<file path="src/rtl/polyphase_splitter_if.sv">
// Pixel-stream interface for the polyphase splitter: raster-order input beats
// in, phase-tagged beats out.
//
// Handshake: a beat transfers on a rising clk edge where valid && ready are both
// high. A source holds valid and its payload stable until the transfer. ready may
// depend combinationally on the other side's state but never on valid.
interface polyphase_splitter_if #(
    parameter int WIDTH = 16,
    parameter int CH    = 1,
    parameter int ROWS  = 224,
    parameter int COLS  = 224
);
    localparam int RW = $clog2(ROWS);
    localparam int CW = $clog2(COLS);

    logic                  in_valid;
    logic                  in_ready;
    logic [CH*WIDTH-1:0]   in_data;

    logic                  out_valid;
    logic                  out_ready;
    logic [CH*WIDTH-1:0]   out_data;
    logic [1:0]            out_phase;
    logic [RW-1:0]         out_row;
    logic [CW-1:0]         out_col;

    // master: the pixel source and output sink around the splitter
    modport master (
        output in_valid, in_data, out_ready,
        input  in_ready, out_valid, out_data, out_phase, out_row, out_col
    );

    // slave: the splitter itself
    modport slave (
        input  in_valid, in_data, out_ready,
        output in_ready, out_valid, out_data, out_phase, out_row, out_col
    );
endinterface

</file>
<file path="src/rtl/polyphase_splitter.sv">
// Splits a raster pixel stream into four 2x2 polyphase sub-images (tagged beats)
// and decomposes a KSIZE x KSIZE kernel into the matching four sub-kernels.
module polyphase_splitter #(
    parameter int WIDTH = 16,
    parameter int ROWS  = 224,
    parameter int COLS  = 224,
    parameter int CH    = 1,
    parameter int KSIZE = 3,
    localparam int KH   = (KSIZE + 1) / 2
) (
    input  logic                        clk,
    input  logic                        rst,
    input  logic                        start,
    input  logic [KSIZE*KSIZE*WIDTH-1:0] kernel_in,
    polyphase_splitter_if.slave         stream,
    output logic [KH*KH*WIDTH-1:0]      k_ee,
    output logic [KH*KH*WIDTH-1:0]      k_eo,
    output logic [KH*KH*WIDTH-1:0]      k_oe,
    output logic [KH*KH*WIDTH-1:0]      k_oo,
    output logic                        kernel_valid,
    output logic                        busy,
    output logic                        done,
    output logic [2:0]                  state_dbg
);
    localparam int RW = $clog2(ROWS);
    localparam int CW = $clog2(COLS);
    localparam int KW = KH * KH * WIDTH;
    localparam logic [RW-1:0] ROW_LAST = RW'(ROWS - 1);
    localparam logic [CW-1:0] COL_LAST = CW'(COLS - 1);

    typedef enum logic [2:0] {
        S_IDLE   = 3'd0,
        S_LOAD_K = 3'd1,
        S_STREAM = 3'd2,
        S_DRAIN  = 3'd3,
        S_DONE   = 3'd4
    } state_t;

    state_t              state;
    state_t              state_nxt;
    logic                in_ready_c;
    logic                in_acc;
    logic                start_acc;
    logic                last_pix;
    logic [RW-1:0]       row_cnt;
    logic [CW-1:0]       col_cnt;
    logic                out_valid_q;
    logic [CH*WIDTH-1:0] out_data_q;
    logic [1:0]          out_phase_q;
    logic [RW-1:0]       out_row_q;
    logic [CW-1:0]       out_col_q;
    logic [4*KW-1:0]     sub_k;
    logic [4*KW-1:0]     k_q;
    logic                kv_q;

    assign start_acc = (state == S_IDLE) && start;
    assign in_acc    = stream.in_valid && in_ready_c;
    assign last_pix  = (row_cnt == ROW_LAST) && (col_cnt == COL_LAST);

    always_ff @(posedge clk or posedge rst) begin
        if (rst) state <= S_IDLE;
        else     state <= state_nxt;
    end

    // DRAIN leaves as soon as the output register is empty or empties this edge.
    always_comb begin
        state_nxt = state;
        case (state)
            S_IDLE:   if (start) state_nxt = S_LOAD_K;
            S_LOAD_K: state_nxt = S_STREAM;
            S_STREAM: if (in_acc && last_pix) state_nxt = S_DRAIN;
            S_DRAIN:  if (!out_valid_q || stream.out_ready) state_nxt = S_DONE;
            S_DONE:   state_nxt = S_IDLE;
            default:  state_nxt = S_IDLE;
        endcase
    end

    always_comb begin
        busy       = 1'b0;
        done       = 1'b0;
        in_ready_c = 1'b0;
        case (state)
            S_LOAD_K: busy = 1'b1;
            S_STREAM: begin
                busy       = 1'b1;
                in_ready_c = !out_valid_q || stream.out_ready;
            end
            S_DRAIN:  busy = 1'b1;
            S_DONE:   done = 1'b1;
            default:  ;
        endcase
    end

    assign state_dbg = state;

    always_ff @(posedge clk or posedge rst) begin
        if (rst) begin
            row_cnt <= '0;
            col_cnt <= '0;
        end else if (start_acc) begin
            row_cnt <= '0;
            col_cnt <= '0;
        end else if (in_acc) begin
            if (col_cnt == COL_LAST) begin
                col_cnt <= '0;
                row_cnt <= (row_cnt == ROW_LAST) ? '0 : row_cnt + 1'b1;
            end else begin
                col_cnt <= col_cnt + 1'b1;
            end
        end
    end

    // Single-entry output register; refilled on the same edge it drains.
    always_ff @(posedge clk or posedge rst) begin
        if (rst) begin
            out_valid_q <= 1'b0;
            out_data_q  <= '0;
            out_phase_q <= '0;
            out_row_q   <= '0;
            out_col_q   <= '0;
        end else if (in_acc) begin
            out_valid_q <= 1'b1;
            out_data_q  <= stream.in_data;
            out_phase_q <= {row_cnt[0], col_cnt[0]};
            out_row_q   <= row_cnt >> 1;
            out_col_q   <= col_cnt >> 1;
        end else if (stream.out_ready) begin
            out_valid_q <= 1'b0;
        end
    end

    assign stream.in_ready  = in_ready_c;
    assign stream.out_valid = out_valid_q;
    assign stream.out_data  = out_data_q;
    assign stream.out_phase = out_phase_q;
    assign stream.out_row   = out_row_q;
    assign stream.out_col   = out_col_q;

    // Sub-kernel pq tap (i,j) comes from kernel tap (2i+p, 2j+q); taps past the edge are zero.
    for (genvar p = 0; p < 2; p++) begin : g_p
        for (genvar q = 0; q < 2; q++) begin : g_q
            for (genvar i = 0; i < KH; i++) begin : g_i
                for (genvar j = 0; j < KH; j++) begin : g_j
                    localparam int KR  = 2 * i + p;
                    localparam int KC  = 2 * j + q;
                    localparam int DST = (p * 2 + q) * KW + (i * KH + j) * WIDTH;
                    if (KR < KSIZE && KC < KSIZE) begin : g_tap
                        assign sub_k[DST +: WIDTH] = kernel_in[(KR * KSIZE + KC) * WIDTH +: WIDTH];
                    end else begin : g_pad
                        assign sub_k[DST +: WIDTH] = '0;
                    end
                end
            end
        end
    end

    always_ff @(posedge clk or posedge rst) begin
        if (rst) begin
            k_q  <= '0;
            kv_q <= 1'b0;
        end else if (start_acc) begin
            kv_q <= 1'b0;
        end else if (state == S_LOAD_K) begin
            k_q  <= sub_k;
            kv_q <= 1'b1;
        end
    end

    assign k_ee         = k_q[0*KW +: KW];
    assign k_eo         = k_q[1*KW +: KW];
    assign k_oe         = k_q[2*KW +: KW];
    assign k_oo         = k_q[3*KW +: KW];
    assign kernel_valid = kv_q;
endmodule

</file>
<file path="src/flat_wrapper.sv">
// flat-port wrapper written by rule: the top's interface ports become plain ports
module polyphase_splitter_flat 
#(
    parameter int WIDTH = 16,
    parameter int ROWS  = 224,
    parameter int COLS  = 224,
    parameter int CH    = 1,
    parameter int KSIZE = 3,
    localparam int KH   = (KSIZE + 1) / 2
)
  (clk, rst, start, kernel_in, k_ee, k_eo, k_oe, k_oo, kernel_valid, busy, done, state_dbg, stream_in_valid, stream_in_data, stream_out_ready, stream_in_ready, stream_out_valid, stream_out_data, stream_out_phase, stream_out_row, stream_out_col);
  polyphase_splitter_if #(.WIDTH(WIDTH), .CH(CH), .ROWS(ROWS), .COLS(COLS)) stream_i ();
  input  logic clk;
  input  logic rst;
  input  logic start;
  input  logic [KSIZE*KSIZE*WIDTH-1:0] kernel_in;
  output logic [KH*KH*WIDTH-1:0] k_ee;
  output logic [KH*KH*WIDTH-1:0] k_eo;
  output logic [KH*KH*WIDTH-1:0] k_oe;
  output logic [KH*KH*WIDTH-1:0] k_oo;
  output logic kernel_valid;
  output logic busy;
  output logic done;
  output logic [2:0] state_dbg;
  input wire logic [$bits(stream_i.in_valid)-1:0] stream_in_valid;
  input wire logic [$bits(stream_i.in_data)-1:0] stream_in_data;
  input wire logic [$bits(stream_i.out_ready)-1:0] stream_out_ready;
  output wire logic [$bits(stream_i.in_ready)-1:0] stream_in_ready;
  output wire logic [$bits(stream_i.out_valid)-1:0] stream_out_valid;
  output wire logic [$bits(stream_i.out_data)-1:0] stream_out_data;
  output wire logic [$bits(stream_i.out_phase)-1:0] stream_out_phase;
  output wire logic [$bits(stream_i.out_row)-1:0] stream_out_row;
  output wire logic [$bits(stream_i.out_col)-1:0] stream_out_col;
  assign stream_i.in_valid = stream_in_valid;
  assign stream_i.in_data = stream_in_data;
  assign stream_i.out_ready = stream_out_ready;
  assign stream_in_ready = stream_i.in_ready;
  assign stream_out_valid = stream_i.out_valid;
  assign stream_out_data = stream_i.out_data;
  assign stream_out_phase = stream_i.out_phase;
  assign stream_out_row = stream_i.out_row;
  assign stream_out_col = stream_i.out_col;
  polyphase_splitter #(.WIDTH(WIDTH), .ROWS(ROWS), .COLS(COLS), .CH(CH), .KSIZE(KSIZE)) u_core (.clk(clk), .rst(rst), .start(start), .kernel_in(kernel_in), .stream(stream_i), .k_ee(k_ee), .k_eo(k_eo), .k_oe(k_oe), .k_oo(k_oo), .kernel_valid(kernel_valid), .busy(busy), .done(done), .state_dbg(state_dbg));
endmodule
</file>
<file path="config.mk">
export PLATFORM = asap7
export DESIGN_NAME = polyphase_splitter_flat
export DESIGN_NICKNAME = d
export VERILOG_FILES = /design/src/rtl/polyphase_splitter_if.sv /design/src/rtl/polyphase_splitter.sv /design/src/flat_wrapper.sv
export SDC_FILE = /design/constraint.sdc
export NUM_CORES = 1
export LEC_CHECK = 0
export BUFFER_PORTS_ARGS = -buffer_cell BUFx2_ASAP7_75t_R
export CORE_AREA = 2 2 29.2 18.6
export CORNER = BC
export DETAILED_ROUTE_END_ITERATION = 16
export DIE_AREA = 0 0 31.2 20.6
export HOLD_SLACK_MARGIN = 5.0
export SYNTH_ARGS = -nofsm -noshare
export SYNTH_HDL_FRONTEND = slang
export SYNTH_SLANG_ARGS = --single-unit
</file>
<file path="constraint.sdc">
# times in ps, capacitances in fF
create_clock -name clk -period 420 [get_ports clk]
set_input_delay 63 -clock clk [delete_from_list [all_inputs] [get_ports clk]]
set_output_delay 63 -clock clk [all_outputs]
set_load 0.5 [all_outputs]
</file>
<file path="asap7_excerpts/config.mk">
# Some lines of asap7/config.mk
# A value set with ?= is a default, which the design's own settings replace.
export DONT_USE_CELLS          = *x1p*_ASAP7* *xp*_ASAP7*
export DONT_USE_CELLS          += SDF* ICG*
export PLACE_DENSITY ?= 0.60
export MIN_ROUTING_LAYER       ?= M2
export MIN_CLK_ROUTING_LAYER   ?= M4
export MAX_ROUTING_LAYER       ?= M7
</file>
<file path="asap7_excerpts/tech.lef">
# Some lines of asap7/lef/asap7_tech_1x_201209.lef
LAYER M1
  TYPE ROUTING ;
  DIRECTION VERTICAL ;
  PITCH 0.036 ;
  WIDTH 0.018 ;
END M1
LAYER M2
  TYPE ROUTING ;
  DIRECTION HORIZONTAL ;
  WIDTH 0.018 ;
  PITCH 0.045 0.036 ;
END M2
LAYER M3
  TYPE ROUTING ;
  DIRECTION VERTICAL ;
  PITCH 0.036 ;
  WIDTH 0.018 ;
END M3
LAYER M4
  TYPE ROUTING ;
  DIRECTION HORIZONTAL ;
  PITCH 0.048 ;
  WIDTH 0.024 ;
END M4
LAYER M5
  TYPE ROUTING ;
  DIRECTION VERTICAL ;
  PITCH 0.048 ;
  WIDTH 0.024 ;
END M5
LAYER M6
  TYPE ROUTING ;
  DIRECTION HORIZONTAL ;
  PITCH 0.064 ;
  WIDTH 0.032 ;
END M6
LAYER M7
  TYPE ROUTING ;
  DIRECTION VERTICAL ;
  PITCH 0.064 ;
  WIDTH 0.032 ;
  TYPE ROUTING ;
  DIRECTION VERTICAL ;
END M7
# Some lines of asap7/lef/asap7sc7p5t_28_R_1x_220121a.lef
SITE asap7sc7p5t
  CLASS CORE ;
  SIZE 0.054 BY 0.270 ;
END asap7sc7p5t
</file>
<file path="asap7_excerpts/setRC.tcl">
# Some lines of asap7/setRC.tcl
# kohm/um and fF/um, for estimates until the routed wires are extracted.
set_layer_rc -layer M2 -resistance 4.62311E-02 -capacitance 1.84542E-01
set_layer_rc -layer M3 -resistance 3.63251E-02 -capacitance 1.53955E-01
set_layer_rc -layer M4 -resistance 2.03083E-02 -capacitance 1.89434E-01
set_layer_rc -layer M5 -resistance 1.93005E-02 -capacitance 1.71593E-01
set_layer_rc -layer M6 -resistance 1.18619E-02 -capacitance 1.76146E-01
set_layer_rc -layer M7 -resistance 1.25311E-02 -capacitance 1.47030E-01
set_wire_rc -signal -resistance 3.23151E-02 -capacitance 1.73323E-01
set_wire_rc -clock -resistance 5.13971E-02 -capacitance 1.44549E-01
</file>
<file path="asap7_excerpts/cells.lib">
/* An excerpt, not the whole library; the values are those that the flow read. Cells: for some kinds
   of gate, the type with the most instances after synthesis (run 1). Some cells of the worst setup
   path after layout (run 1) are included. Some of that path's arcs have their delay table, with
   only the index points near the path's slews and loads. Of an arc's conditions, only those that
   set its delay on the path are kept. All files have the units and conditions of the first. Other
   cells, attributes and tables are omitted. */
/* asap7/lib/NLDM/asap7sc7p5t_INVBUF_RVT_FF_nldm_220122.lib.gz */
library (asap7sc7p5t_INVBUF_RVT_FF_nldm_211120) {
  delay_model : table_lookup;
  capacitive_load_unit (1,ff);
  leakage_power_unit : "1pW";
  time_unit : "1ps";
  voltage_unit : "1V";
  input_threshold_pct_fall : 50;
  input_threshold_pct_rise : 50;
  nom_temperature : 0;
  nom_voltage : 0.77;
  output_threshold_pct_fall : 50;
  output_threshold_pct_rise : 50;
  slew_lower_threshold_pct_fall : 10;
  slew_lower_threshold_pct_rise : 10;
  slew_upper_threshold_pct_fall : 90;
  slew_upper_threshold_pct_rise : 90;
  operating_conditions (PVT_0P77V_0C) {
    process : 1;
    temperature : 0;
    voltage : 0.77;
  }
  lu_table_template (delay_template_7x7_x1) {
    variable_1 : input_net_transition;
    variable_2 : total_output_net_capacitance;
  }
  cell (BUFx6f_ASAP7_75t_R) {
    area : 0.1458;
    pin (Y) {
      direction : output;
      function : "A";
      timing () {
        related_pin : "A";
        timing_sense : positive_unate;
        timing_type : combinational;
        cell_fall (delay_template_7x7_x1) {
          index_1 ("40, 80, 160");
          index_2 ("23.04, 46.08, 92.16, 184.32");
          values ( \
            "30.38, 39.6808, 57.9089, 94.2168", \
            "37.1106, 46.4456, 64.7215, 101.006", \
            "46.4533, 55.8543, 74.0139, 110.301" \
          );
        }
      }
    }
    pin (A) {
      direction : input;
      capacitance : 1.33316;
    }
  }
  cell (INVx1_ASAP7_75t_R) {
    area : 0.04374;
    leakage_power () {
      value : 32.6162;
    }
    pin (Y) {
      direction : output;
      function : "!A";
    }
    pin (A) {
      direction : input;
      capacitance : 0.683716;
    }
  }
}
/* asap7/lib/NLDM/asap7sc7p5t_OA_RVT_FF_nldm_211120.lib.gz */
library (asap7sc7p5t_OA_RVT_FF_nldm_211120) {
  lu_table_template (delay_template_7x7_x1) {
    variable_1 : input_net_transition;
    variable_2 : total_output_net_capacitance;
  }
  cell (OA21x2_ASAP7_75t_R) {
    area : 0.10206;
    leakage_power () {
      value : 118.393;
    }
    pin (Y) {
      direction : output;
      function : "(A1 * B) + (A2 * B)";
      timing () {
        related_pin : "B";
        timing_sense : positive_unate;
        timing_type : combinational;
        when : "(A1 * !A2)";
        cell_rise (delay_template_7x7_x1) {
          index_1 ("10, 20, 40");
          index_2 ("1.44, 2.88");
          values ( \
            "17.1387, 19.688", \
            "18.9316, 21.4773", \
            "21.713, 24.3251" \
          );
        }
      }
    }
    pin (A1) {
      direction : input;
      capacitance : 0.618357;
    }
    pin (A2) {
      direction : input;
      capacitance : 0.64849;
    }
    pin (B) {
      direction : input;
      capacitance : 0.636321;
    }
  }
}
/* asap7/lib/NLDM/asap7sc7p5t_SIMPLE_RVT_FF_nldm_211120.lib.gz */
library (asap7sc7p5t_SIMPLE_RVT_FF_nldm_250407) {
  lu_table_template (delay_template_7x7) {
    variable_1 : input_net_transition;
    variable_2 : total_output_net_capacitance;
  }
  cell (OR3x4_ASAP7_75t_R) {
    area : 0.13122;
    pin (Y) {
      direction : output;
      function : "(A) + (B) + (C)";
      timing () {
        related_pin : "A";
        timing_sense : positive_unate;
        timing_type : combinational;
        cell_fall (delay_template_7x7) {
          index_1 ("10, 20, 40");
          index_2 ("46.08, 92.16");
          values ( \
            "66.6786, 94.5419", \
            "69.4773, 97.3522", \
            "75.4385, 103.371" \
          );
        }
      }
    }
    pin (A) {
      direction : input;
      capacitance : 0.654447;
    }
    pin (B) {
      direction : input;
      capacitance : 0.61331;
    }
    pin (C) {
      direction : input;
      capacitance : 0.642274;
    }
  }
}
/* asap7/lib/NLDM/asap7sc7p5t_SEQ_RVT_FF_nldm_220123.lib */
library (asap7sc7p5t_SEQ_RVT_FF_nldm_220123) {
  lu_table_template (delay_template_7x7) {
    variable_1 : input_net_transition;
    variable_2 : total_output_net_capacitance;
  }
  cell (DFFASRHQNx1_ASAP7_75t_R) {
    area : 0.37908;
    leakage_power () {
      value : 190.671;
    }
    pin (QN) {
      direction : output;
      function : "IQN";
      timing () {
        related_pin : "CLK";
        timing_sense : non_unate;
        timing_type : rising_edge;
        cell_rise (delay_template_7x7) {
          index_1 ("10, 20");
          index_2 ("5.76, 11.52");
          values ( \
            "57.5094, 74.0094", \
            "60.2201, 76.7139" \
          );
        }
      }
    }
    pin (CLK) {
      direction : input;
      capacitance : 0.503152;
    }
    pin (D) {
      direction : input;
      capacitance : 0.623429;
    }
    pin (RESETN) {
      direction : input;
      capacitance : 0.802909;
    }
    pin (SETN) {
      direction : input;
      capacitance : 1.16446;
    }
    ff (IQN,IQNN) {
      clear : "!SETN";
      clocked_on : "CLK";
      next_state : "!D";
      preset : "!RESETN";
    }
  }
}
</file>
After elaboration in Yosys (flattened, before gate mapping)
Cells that the tools add are included.
{"block": "word_totals", "regBits": 197, "output_inout_bits": 298}
{"block": "op_classes", "add_sub_neg": 2, "eq_ne": 9, "n_mux": 18, "bitwise": 1, "n_reduce_logical": 15}
{"operator": "$mux W8", "n": 7}
{"operator": "$add A8 B1 Y8 const B", "n": 2}
{"operator": "$eq A8 B8 Y1 const B", "n": 2}
{"operator": "$pmux W3 S4", "n": 1}
{"operator": "$mux W3", "n": 3}
{"operator": "$reduce_bool A2 Y1", "n": 4}
{"operator": "$mux W1", "n": 7}
{"operator": "$eq A3 B2 Y1 const B", "n": 2}
{"operator": "$logic_and A1 B1 Y1", "n": 4}
{"operator": "$ne A2 B1 Y1 const B", "n": 2}
{"operator": "$reduce_and A2 Y1", "n": 2}
{"operator": "$eq A3 B1 Y1 const B", "n": 1}
{"operator": "$eq A3 B3 Y1 const B", "n": 1}
{"operator": "$logic_not A3 Y1", "n": 1}
{"operator": "$reduce_and A3 Y1", "n": 1}
{"operator": "$reduce_or A3 Y1", "n": 1}
{"operator": "$ne A2 B2 Y1 const B", "n": 1}
{"operator": "$logic_not A1 Y1", "n": 1}
{"operator": "$logic_or A1 B1 Y1", "n": 1}
{"operator": "$not A1 Y1", "n": 1}

Depth between registers and ports, before layout
Gate-level depths: netlist (run 1).
{"block": "logic_depth", "word_depth": 7, "ltp_mapped": 7, "ltp_nobuf": 5}

Worst setup path before layout (run 1)
OpenSTA, ideal clock, no wires.
{"block": "synth_path", "kind": "input to register", "from": "in stream_out_ready", "to": "reg u_core.col_cnt[3]", "arrival_time_ps": 202.0, "required_time_ps": 405.4, "setup_slack_ps": 203.5, "stages": 6, "n_path_buf": 1, "path_cell_list": "NOR2x1 OR5x1 BUFx3 OR4x1 XOR2x2 AND2x4"}
{"block": "synth_via", "elab_chain_len": 4}
{"element": "from (decl)", "line_no": "flat_wrapper.sv:27", "text": "input wire logic [$bits(stream_i.out_ready)-1:0] stream_out_ready;"}
{"element": "$logic_or A1 B1 Y1", "line_no": "polyphase_splitter.sv:86", "text": "in_ready_c = !out_valid_q || stream.out_ready;"}
{"element": "$mux W1", "line_no": "polyphase_splitter.sv:82", "text": "case (state)"}
{"element": "$logic_and A1 B1 Y1", "line_no": "polyphase_splitter.sv:57", "text": "assign in_acc = stream.in_valid && in_ready_c;"}
{"element": "$reduce_bool A2 Y1 (no line)"}
{"element": "to (signal assigned)", "line_no": "polyphase_splitter.sv:108", "text": "col_cnt <= col_cnt + 1'b1;"}
{"element": "to (decl)", "line_no": "polyphase_splitter.sv:46", "text": "logic [CW-1:0] col_cnt;"}
No other way between the ends.
A chain may end at the register's enable or synchronous reset.

Final worst setup path (run 1)
{"block": "layout_path", "from": "reg u_core.state[2] (netlist: u_core.state_dbg[2])", "to": "reg u_core.k_q[48]"}
{"block": "layout_via", "elab_chain_len": 4}
{"element": "from (decl)", "line_no": "polyphase_splitter.sv:39", "text": "state_t state;"}
{"element": "from (signal assigned)", "line_no": "polyphase_splitter.sv:62", "text": "else state <= state_nxt;"}
{"element": "$logic_not A3 Y1", "line_no": "polyphase_splitter.sv:56", "text": "assign start_acc = (state == S_IDLE) && start;"}
{"element": "$logic_and A1 B1 Y1", "line_no": "polyphase_splitter.sv:56"}
{"element": "$not A1 Y1 (no line)"}
{"element": "$reduce_and A2 Y1 (no line) *"}
{"element": "to (signal assigned)", "line_no": "polyphase_splitter.sv:164", "text": "k_q <= sub_k;"}
{"element": "to (decl)", "line_no": "polyphase_splitter.sv:53", "text": "logic [4*KW-1:0] k_q;"}
Mark *: on every way between the ends. The rest lies on a longest branch, timed or not.

Cells and area after synthesis (run 1), for the excerpt's cell types
{"cell_type": "DFFASRHQNx1", "n": 197, "total_area_um2": 74.679}
{"cell_type": "INVx1", "n": 186, "total_area_um2": 8.136}
{"cell_type": "OA21x2", "n": 183, "total_area_um2": 18.677}
{"cell_type": "types not in the excerpt (23)", "n": 410, "total_area_um2": 34.453}
{"cell_type": "all cells", "n": 976, "total_area_um2": 135.944}

Worst setup path after layout (run 1), arc by arc
Extracted parasitics: loads include the wires, and delays are computed at the effective capacitance, not at the whole load.
{"block": "layout_path_start", "kind": "register to register", "launch_clk_at_ps": 61.7}
{"cell_type": "DFFASRHQNx1", "arc": "CLK->QN", "edges": "rise->rise", "wire_delay_in_ps": 0.0, "input_transition_ps": 13.2, "fanout": 7, "output_load_fF": 6.54, "arc_delay_ps": 60.4, "out_arrival_ps": 122.1}
{"cell_type": "INVx2", "arc": "A->Y", "edges": "rise->fall", "wire_delay_in_ps": 0.2, "input_transition_ps": 49.5, "fanout": 4, "output_load_fF": 2.83, "arc_delay_ps": 13.2, "out_arrival_ps": 135.4}
{"cell_type": "OR3x4", "arc": "A->Y", "edges": "fall->fall", "wire_delay_in_ps": 0.2, "input_transition_ps": 17.1, "fanout": 71, "output_load_fF": 73.47, "arc_delay_ps": 68.1, "out_arrival_ps": 203.7}
{"cell_type": "BUFx6f", "arc": "A->Y", "edges": "fall->fall", "wire_delay_in_ps": 35.7, "input_transition_ps": 157.8, "fanout": 51, "output_load_fF": 49.24, "arc_delay_ps": 50.8, "out_arrival_ps": 290.2}
{"cell_type": "NAND2x1", "arc": "B->Y", "edges": "fall->rise", "wire_delay_in_ps": 13.0, "input_transition_ps": 66.0, "fanout": 1, "output_load_fF": 0.74, "arc_delay_ps": 16.6, "out_arrival_ps": 319.8}
{"cell_type": "OA21x2", "arc": "B->Y", "edges": "rise->rise", "wire_delay_in_ps": 0.1, "input_transition_ps": 18.1, "fanout": 1, "output_load_fF": 0.73, "arc_delay_ps": 17.3, "out_arrival_ps": 337.2}
{"block": "layout_capture", "arrival_time_ps": 337.3, "required_time_ps": 465.4, "setup_slack_ps": 128.1}

==> results_dict.tcl, run 1 <==
set metrics [dict create \
    dp.final_hpwl_mm 3.07 \
    seq_area_frac_synth 0.549 \
    clk_path_buf_depth 2 \
    max_slew.worst_pin.slew_ps 311 \
    firstDrtPassIters 3 \
    drt_wl_total_mm 3.82 \
    timing_hold_violations_final 0 \
    placed_cells_incl_taps 1642 \
    holdCritPathClass "input pin to flop" \
    maximum_number_of_pins_on_one_net_before_global_route_repair 83 \
    wl_m2_mm 1.19 \
    placement.io_buffers 348 \
    h-tree-depth 4 \
    run_status "complete, no violations" \
    grt_pass1_wl_mm 5.55 \
    antenna_violating_nets_post_route 0 \
    routed-wl-m3_mm 1.61 \
    arrival_ps 337 \
    final-max-slew-violation-count 0 \
    cp_max_fo 71 \
    first_global_vias 9018 \
    drt-initial-drc-count 179 \
    cp_data_required_time_ps 465 \
    cts_num_sinks 197 \
    finalWeightedCongestion 0.546 \
    die-area_um2 643 \
    path_class "flop to flop" \
    routed-wl-m4_um 508 \
    ys.warnings.count 1 \
    vdd_drop_max_mv 7.39 \
    path_clk_slew_ps 18 \
    timing.fmax_mhz 3430 \
    worst_setup_path_startpoint "u_core.state_dbg[2]" \
    fraction_of_layout_instances_using_a_drive_strength_above_1 0.403 \
    grt_overflow_total 0 \
    finalSetupViolCount 0 \
    power-per-cell-area_nw_per_um2 21700 \
    final_design_area_no_fill_um2 178 \
    drcViolationCount 0 \
    ys_dominant_reg_cell "DFFASRHQNx1_ASAP7_75t_R" \
    synthesized_instance_count 976 \
    post_cts_resize_count 0 \
    routed_via_count 9670 \
    routed_via_density 5.77 \
    yosys_register_bits 197 \
    sequential_cell_area_um2 74.7 \
    track_usage 0.0697 \
    skew_ps 5.55 \
    dpl-instance-area_um2 169 \
    cellLeakagePower_nw 83.4 \
    antenna-diode-count 0 \
    netlist_area_um2 136 \
    rsz0062_at_grt "no" \
    ctsRootBufferMaster "BUFx8_ASAP7_75t_R" \
    die-width_um 31.2 \
    start_kind "flop" \
    post-cts-setup-buffers 0 \
    reg2reg_depth 5 \
    reg2reg_from "u_core.state_dbg[2]" \
    nFillCells 2267 \
    routed_wire_length_per_instance_um 2.28 \
    finalNetCount 1676 \
    cts_tree "done" \
    design.core.area_um2 439 \
    clock_latency_ps 63 \
    cts-hold-fix-buffers 0 \
    crit_path_end_kind "flop" \
    asyncSetResetFlopFracSynth 1.00 \
    stdcell_count 1675 \
    timing.final.crit_share 0.695 \
    maximum_capacitance_violations 0 \
    cts_made_buffers 17 \
    die_h_um 20.6 \
    flow.area_growth_from_synthesis_pct 30.8 \
    synth_cell_type_count 26 \
    whs_path_depth 2 \
    slew-limit-headroom 0.0279 \
    i_o_pin_count 463 \
    final.setup.tns_ps 0 \
    post-route-min-period_ps 292 \
    multi_input_comb_area_um2 41.4 \
    rows 60 \
    initial_util 0.310 \
    worstHoldStart "kernel_in[91]" \
    postSynthAreaPerCell_um2 0.139 \
]
final cells by class:
cell class	instances	share of cell area
Clock buffer	19	0.0321
Clock inverter	13	0.0151
Inverter	189	0.0471
Multi-Input combinational cell	432	0.233
Sequential cell	197	0.420
Tap cell	151	0.0248
Tie cell	311	0.0765
Timing Repair Buffer	363	0.152
synth_stat cells, types with 2 or more instances:
cell type / number / area [um^2]
OR2x2_ASAP7_75t_R: 20 / 1.75
AOI21x1_ASAP7_75t_R: 3 / 0.350
AND4x1_ASAP7_75t_R: 6 / 0.612
AND2x2_ASAP7_75t_R: 7 / 0.612
OR4x1_ASAP7_75t_R: 6 / 0.612
AO21x1_ASAP7_75t_R: 4 / 0.350
INVx2_ASAP7_75t_R: 2 / 0.117
OA21x2_ASAP7_75t_R: 183 / 18.7
NAND2x1_ASAP7_75t_R: 163 / 14.3
BUFx2_ASAP7_75t_R: 148 / 10.8
NOR2x1_ASAP7_75t_R: 8 / 0.700
OR3x1_ASAP7_75t_R: 10 / 0.875
OR5x1_ASAP7_75t_R: 2 / 0.233
DFFASRHQNx1_ASAP7_75t_R: 197 / 74.7
OAI21x1_ASAP7_75t_R: 7 / 0.816
INVx1_ASAP7_75t_R: 186 / 8.14
AND3x1_ASAP7_75t_R: 8 / 0.700
BUFx3_ASAP7_75t_R: 7 / 0.612
XOR2x2_ASAP7_75t_R: 2 / 0.321
state kept, by name (all words and copies together), names as in the netlist:
signal	count
u_core.col_cnt	8
u_core.stream.out_data	16
u_core.stream.out_valid	1
u_core.state_dbg	3
u_core.row_cnt	8
u_core.k_q	144
u_core.kernel_valid	1
u_core.stream.out_phase	2
u_core.stream.out_col	7
u_core.stream.out_row	7
path summary, 6_finish.rpt:
path                                                 end  slack, ps
worst max register to register            u_core.k_q[48]        128
worst min register to register       u_core.kernel_valid         39
worst min-delay path                     u_core.k_q[155]         10
min in group asynchronous                 u_core.k_q[40]         21
worst max-delay path                      u_core.k_q[48]        128
max in group asynchronous       u_core.stream.out_col[1]        222
layer usage:
layer / vias to the layer above / global-route usage / part of all wire
M7: - / 0 / 0
M5: 0 / 0.0501 / 0.13
M3: 742 / 0.122 / 0.42
M4: 370 / 0.0495 / 0.13
M2: 4957 / 0.128 / 0.31
M1: 3601 / - / -
M6: 0 / 0 / 0
metrics by stage:
stage                util  power (mW)  setup WS [ps]  hold slack (ps)
floorplan               -        2.61            175             37.1
global placement    0.386        3.13            132             38.6
detailed placement  0.386        3.14            131             38.3
CTS                 0.405        3.90            145             9.06
global route        0.405        4.01            120             7.26
finish              0.405        3.86            128             10.4
worst max-delay path, stage by stage, from the launching register on:
cell,delay (ps)
DFFASRHQNx1_ASAP7_75t_R,60
INVx2_ASAP7_75t_R,13
OR3x4_ASAP7_75t_R,68
BUFx6f_ASAP7_75t_R,51
NAND2x1_ASAP7_75t_R,17
OA21x2_ASAP7_75t_R,17
cells by family after synthesis:
| kind of cell | synth area share |
|---|---|
| buffers and inverters | 0.146 |
| AND/OR/NAND/NOR | 0.151 |
| AO/OA/AOI/OAI | 0.151 |
| flip-flops | 0.549 |
| XOR/XNOR | 0.00236 |
| other | 0.000644 |
power breakdown:
group          internal, mW  leakage, nW  switching, mW
sequential             1.22         23.7          0.238
combinational         0.941         52.7          0.705
clock                 0.418         7.00          0.334
cell usage in the layout, fill, tap and decap left out, types with 2 or more instances in the layout:
cell type | netlist | final
AOI21x1_ASAP7_75t_R | 3 | 3
OA21x2_ASAP7_75t_R | 183 | 183
DFFASRHQNx1_ASAP7_75t_R | 197 | 197
AND3x1_ASAP7_75t_R | 8 | 8
INVx5_ASAP7_75t_R | 0 | 6
BUFx2_ASAP7_75t_R | 148 | 349
CKINVDCx8_ASAP7_75t_R | 0 | 2
TIELOx1_ASAP7_75t_R | 1 | 114
AO21x1_ASAP7_75t_R | 4 | 4
NAND2x1_ASAP7_75t_R | 163 | 163
CKINVDCx5p33_ASAP7_75t_R | 0 | 2
OR5x1_ASAP7_75t_R | 2 | 2
CKINVDCx6p67_ASAP7_75t_R | 0 | 2
BUFx6f_ASAP7_75t_R | 0 | 5
INVx1_ASAP7_75t_R | 186 | 185
BUFx8_ASAP7_75t_R | 0 | 2
NOR2x1_ASAP7_75t_R | 8 | 8
OR4x1_ASAP7_75t_R | 6 | 6
INVx4_ASAP7_75t_R | 0 | 2
AND2x2_ASAP7_75t_R | 7 | 7
INVx2_ASAP7_75t_R | 2 | 2
BUFx16f_ASAP7_75t_R | 0 | 16
XOR2x2_ASAP7_75t_R | 2 | 2
OAI21x1_ASAP7_75t_R | 7 | 7
TIEHIx1_ASAP7_75t_R | 1 | 197
OR3x1_ASAP7_75t_R | 10 | 9
AND4x1_ASAP7_75t_R | 6 | 6
OR2x2_ASAP7_75t_R | 20 | 20
BUFx3_ASAP7_75t_R | 7 | 9
(Power assumes the default switching activity.)
==> run 2, diff against run 1 <==
==> constraint.sdc (replaced) <==
# times in ps, capacitances in fF
create_clock -name clk -period 250 [get_ports clk]
set_input_delay 37.5 -clock clk [delete_from_list [all_inputs] [get_ports clk]]
set_output_delay 37.5 -clock clk [all_outputs]
set_load 0.5 [all_outputs]
==> results_dict.tcl, run 2 (same netlist as run 1, synthesis figures left out) <==
set metrics [dict create \
    skew_ps 4.69 \
    track_usage 0.0746 \
    design.core.area_um2 439 \
    post-cts-setup-buffers 0 \
    finalWeightedCongestion 0.542 \
    fraction_of_layout_instances_using_a_drive_strength_above_1 0.506 \
    ctsRootBufferMaster "BUFx8_ASAP7_75t_R" \
    placement.io_buffers 348 \
    clk_path_buf_depth 2 \
    regMostFlops "u_core.k_q" \
    drcViolationCount 0 \
    post_cts_resize_count 0 \
    drt-initial-drc-count 265 \
    cts_tree "done" \
    finalSetupViolCount 0 \
    path_clk_slew_ps 11 \
    die-area_um2 643 \
    nFillCells 2292 \
    first_global_vias 10700 \
    rows 60 \
    die_h_um 20.6 \
    h-tree-depth 4 \
    final_design_area_no_fill_um2 201 \
    cp_data_required_time_ps 296 \
    antenna_violating_nets_post_route 0 \
    antenna-diode-count 0 \
    cts-hold-fix-buffers 308 \
    timing.reg2reg.setup_slack_ps 15 \
    final.setup.tns_ps 0 \
    timing.fmax_mhz 4260 \
    routed-wl-m4_um 420 \
    timing_hold_violations_final 0 \
    crit_slowest_cell "DFFASRHQNx1_ASAP7_75t_R" \
    die-width_um 31.2 \
    holdCritPathClass "input pin to flop" \
    finalNetCount 1994 \
    run_status "complete, no violations" \
    post-route-min-period_ps 235 \
    grt_overflow_total 0 \
    initial_util 0.310 \
    routed.top_layer "M5" \
    max_slew.worst_pin.slew_ps 104 \
    crit_path_end_kind "flop" \
    worstHoldStart "stream_out_ready" \
    arrival_ps 280 \
    routed_via_count 11300 \
    vdd_drop_max_mv 12.1 \
    i_o_pin_count 463 \
    cts_made_buffers 17 \
    timing.critical_path.cells "INVx3 -> OR5x1 -> BUFx3 -> NOR2x1 -> AND4x1 -> OA21x2" \
    dp.final_hpwl_mm 3.17 \
    path_class "flop to flop" \
    cp_max_fo 24 \
    cellLeakagePower_nw 98.0 \
    mostFrequentLayoutCell "BUFx2_ASAP7_75t_R" \
    final-max-slew-violation-count 0 \
    critPathMaxStageDelay_ps 61 \
    reg2reg_from "u_core.state_dbg[0]" \
    hold-worst-slack_ps 10.1 \
    cts_num_sinks 197 \
    drt_wl_total_mm 4.09 \
    routed_via_density 5.68 \
    wl_m2_mm 1.30 \
    timing.final.crit_share 0.938 \
    flow.area_growth_from_synthesis_pct 47.7 \
    routed-wl-m3_mm 1.97 \
    power-per-cell-area_nw_per_um2 33000 \
    slew-limit-headroom 0.675 \
    start_kind "flop" \
    maximum_number_of_pins_on_one_net_before_global_route_repair 44 \
    clock_latency_ps 62 \
    rsz0062_at_grt "no" \
    mostFrequentLayoutCells "658 x BUFx2_ASAP7_75t_R, 197 x DFFASRHQNx1_ASAP7_75t_R, 197 x TIEHIx1_ASAP7_75t_R" \
    worst_setup_path_startpoint "u_core.state_dbg[0]" \
    routed_wire_length_per_instance_um 2.05 \
    firstDrtPassIters 3 \
    maximum_capacitance_violations 0 \
    grt_pass1_wl_mm 6.07 \
    largest_register_ffs 144 \
    dpl-instance-area_um2 170 \
]
==> run 2: routing by layer <==
layer | global-route usage | up-vias
M1 | - | 4237
M2 | 0.140 | 5892
M3 | 0.151 | 813
M4 | 0.0351 | 377
M5 | 0.0408 | 0
M6 | 0 | 0
M7 | 0 | -
==> run 2: cell type report <==
type                    count  area (um^2)  share of cell area
clock buffers              22         6.09              0.0303
well taps                 151         4.40              0.0219
clock inverters            10         1.90             0.00944
multi-input cells         432         41.4               0.206
flip-flops and latches    197         74.7               0.372
inverters                 189         8.37              0.0417
repair buffers            681         50.4               0.251
tie cells                 311         13.6              0.0677
==> run 2: where the power goes <==
group / switching (mW) / internal (mW) / leakage, nW
Clock: 0.531 / 0.724 / 6.90
Sequential: 0.394 / 2.05 / 23.7
Combinational: 1.25 / 1.67 / 67.4
Total: 2.18 / 4.45 / 98.0
==> run 2: worst paths after layout <==
path                                            to  cells after the start
hold / removal             u_core.stream.out_valid                      4
setup / recovery                 u_core.row_cnt[7]                      6
min in group asynchronous           u_core.k_q[14]                      4
hold reg to reg                u_core.kernel_valid                      1
max in group asynchronous          u_core.k_q[207]                      5
setup reg to reg                 u_core.row_cnt[7]                      6
==> run 2: stage by stage <==
| step | utilization | std cells | power, mW | setup slack (ps) |
|---|---|---|---|---|
| detailed placement | 0.388 | 1653 | 5.30 | 20.0 |
| global route | 0.457 | 1993 | 6.88 | 9.75 |
| global placement | 0.388 | 1653 | 5.28 | 22.9 |
| floorplan | - | 1285 | 4.39 | 31.0 |
| CTS | 0.457 | 1993 | 6.68 | 15.4 |
| finish | 0.457 | 1993 | 6.62 | 15.5 |
==> run 2: worst max-delay path, delay by kind of cell, from the launching register on <==
family / cells / cell delay [ps]
buffers and inverters: 2 / 43
flip-flops: 1 / 61
AND/OR/NAND/NOR: 3 / 96
AO/OA/AOI/OAI: 1 / 15
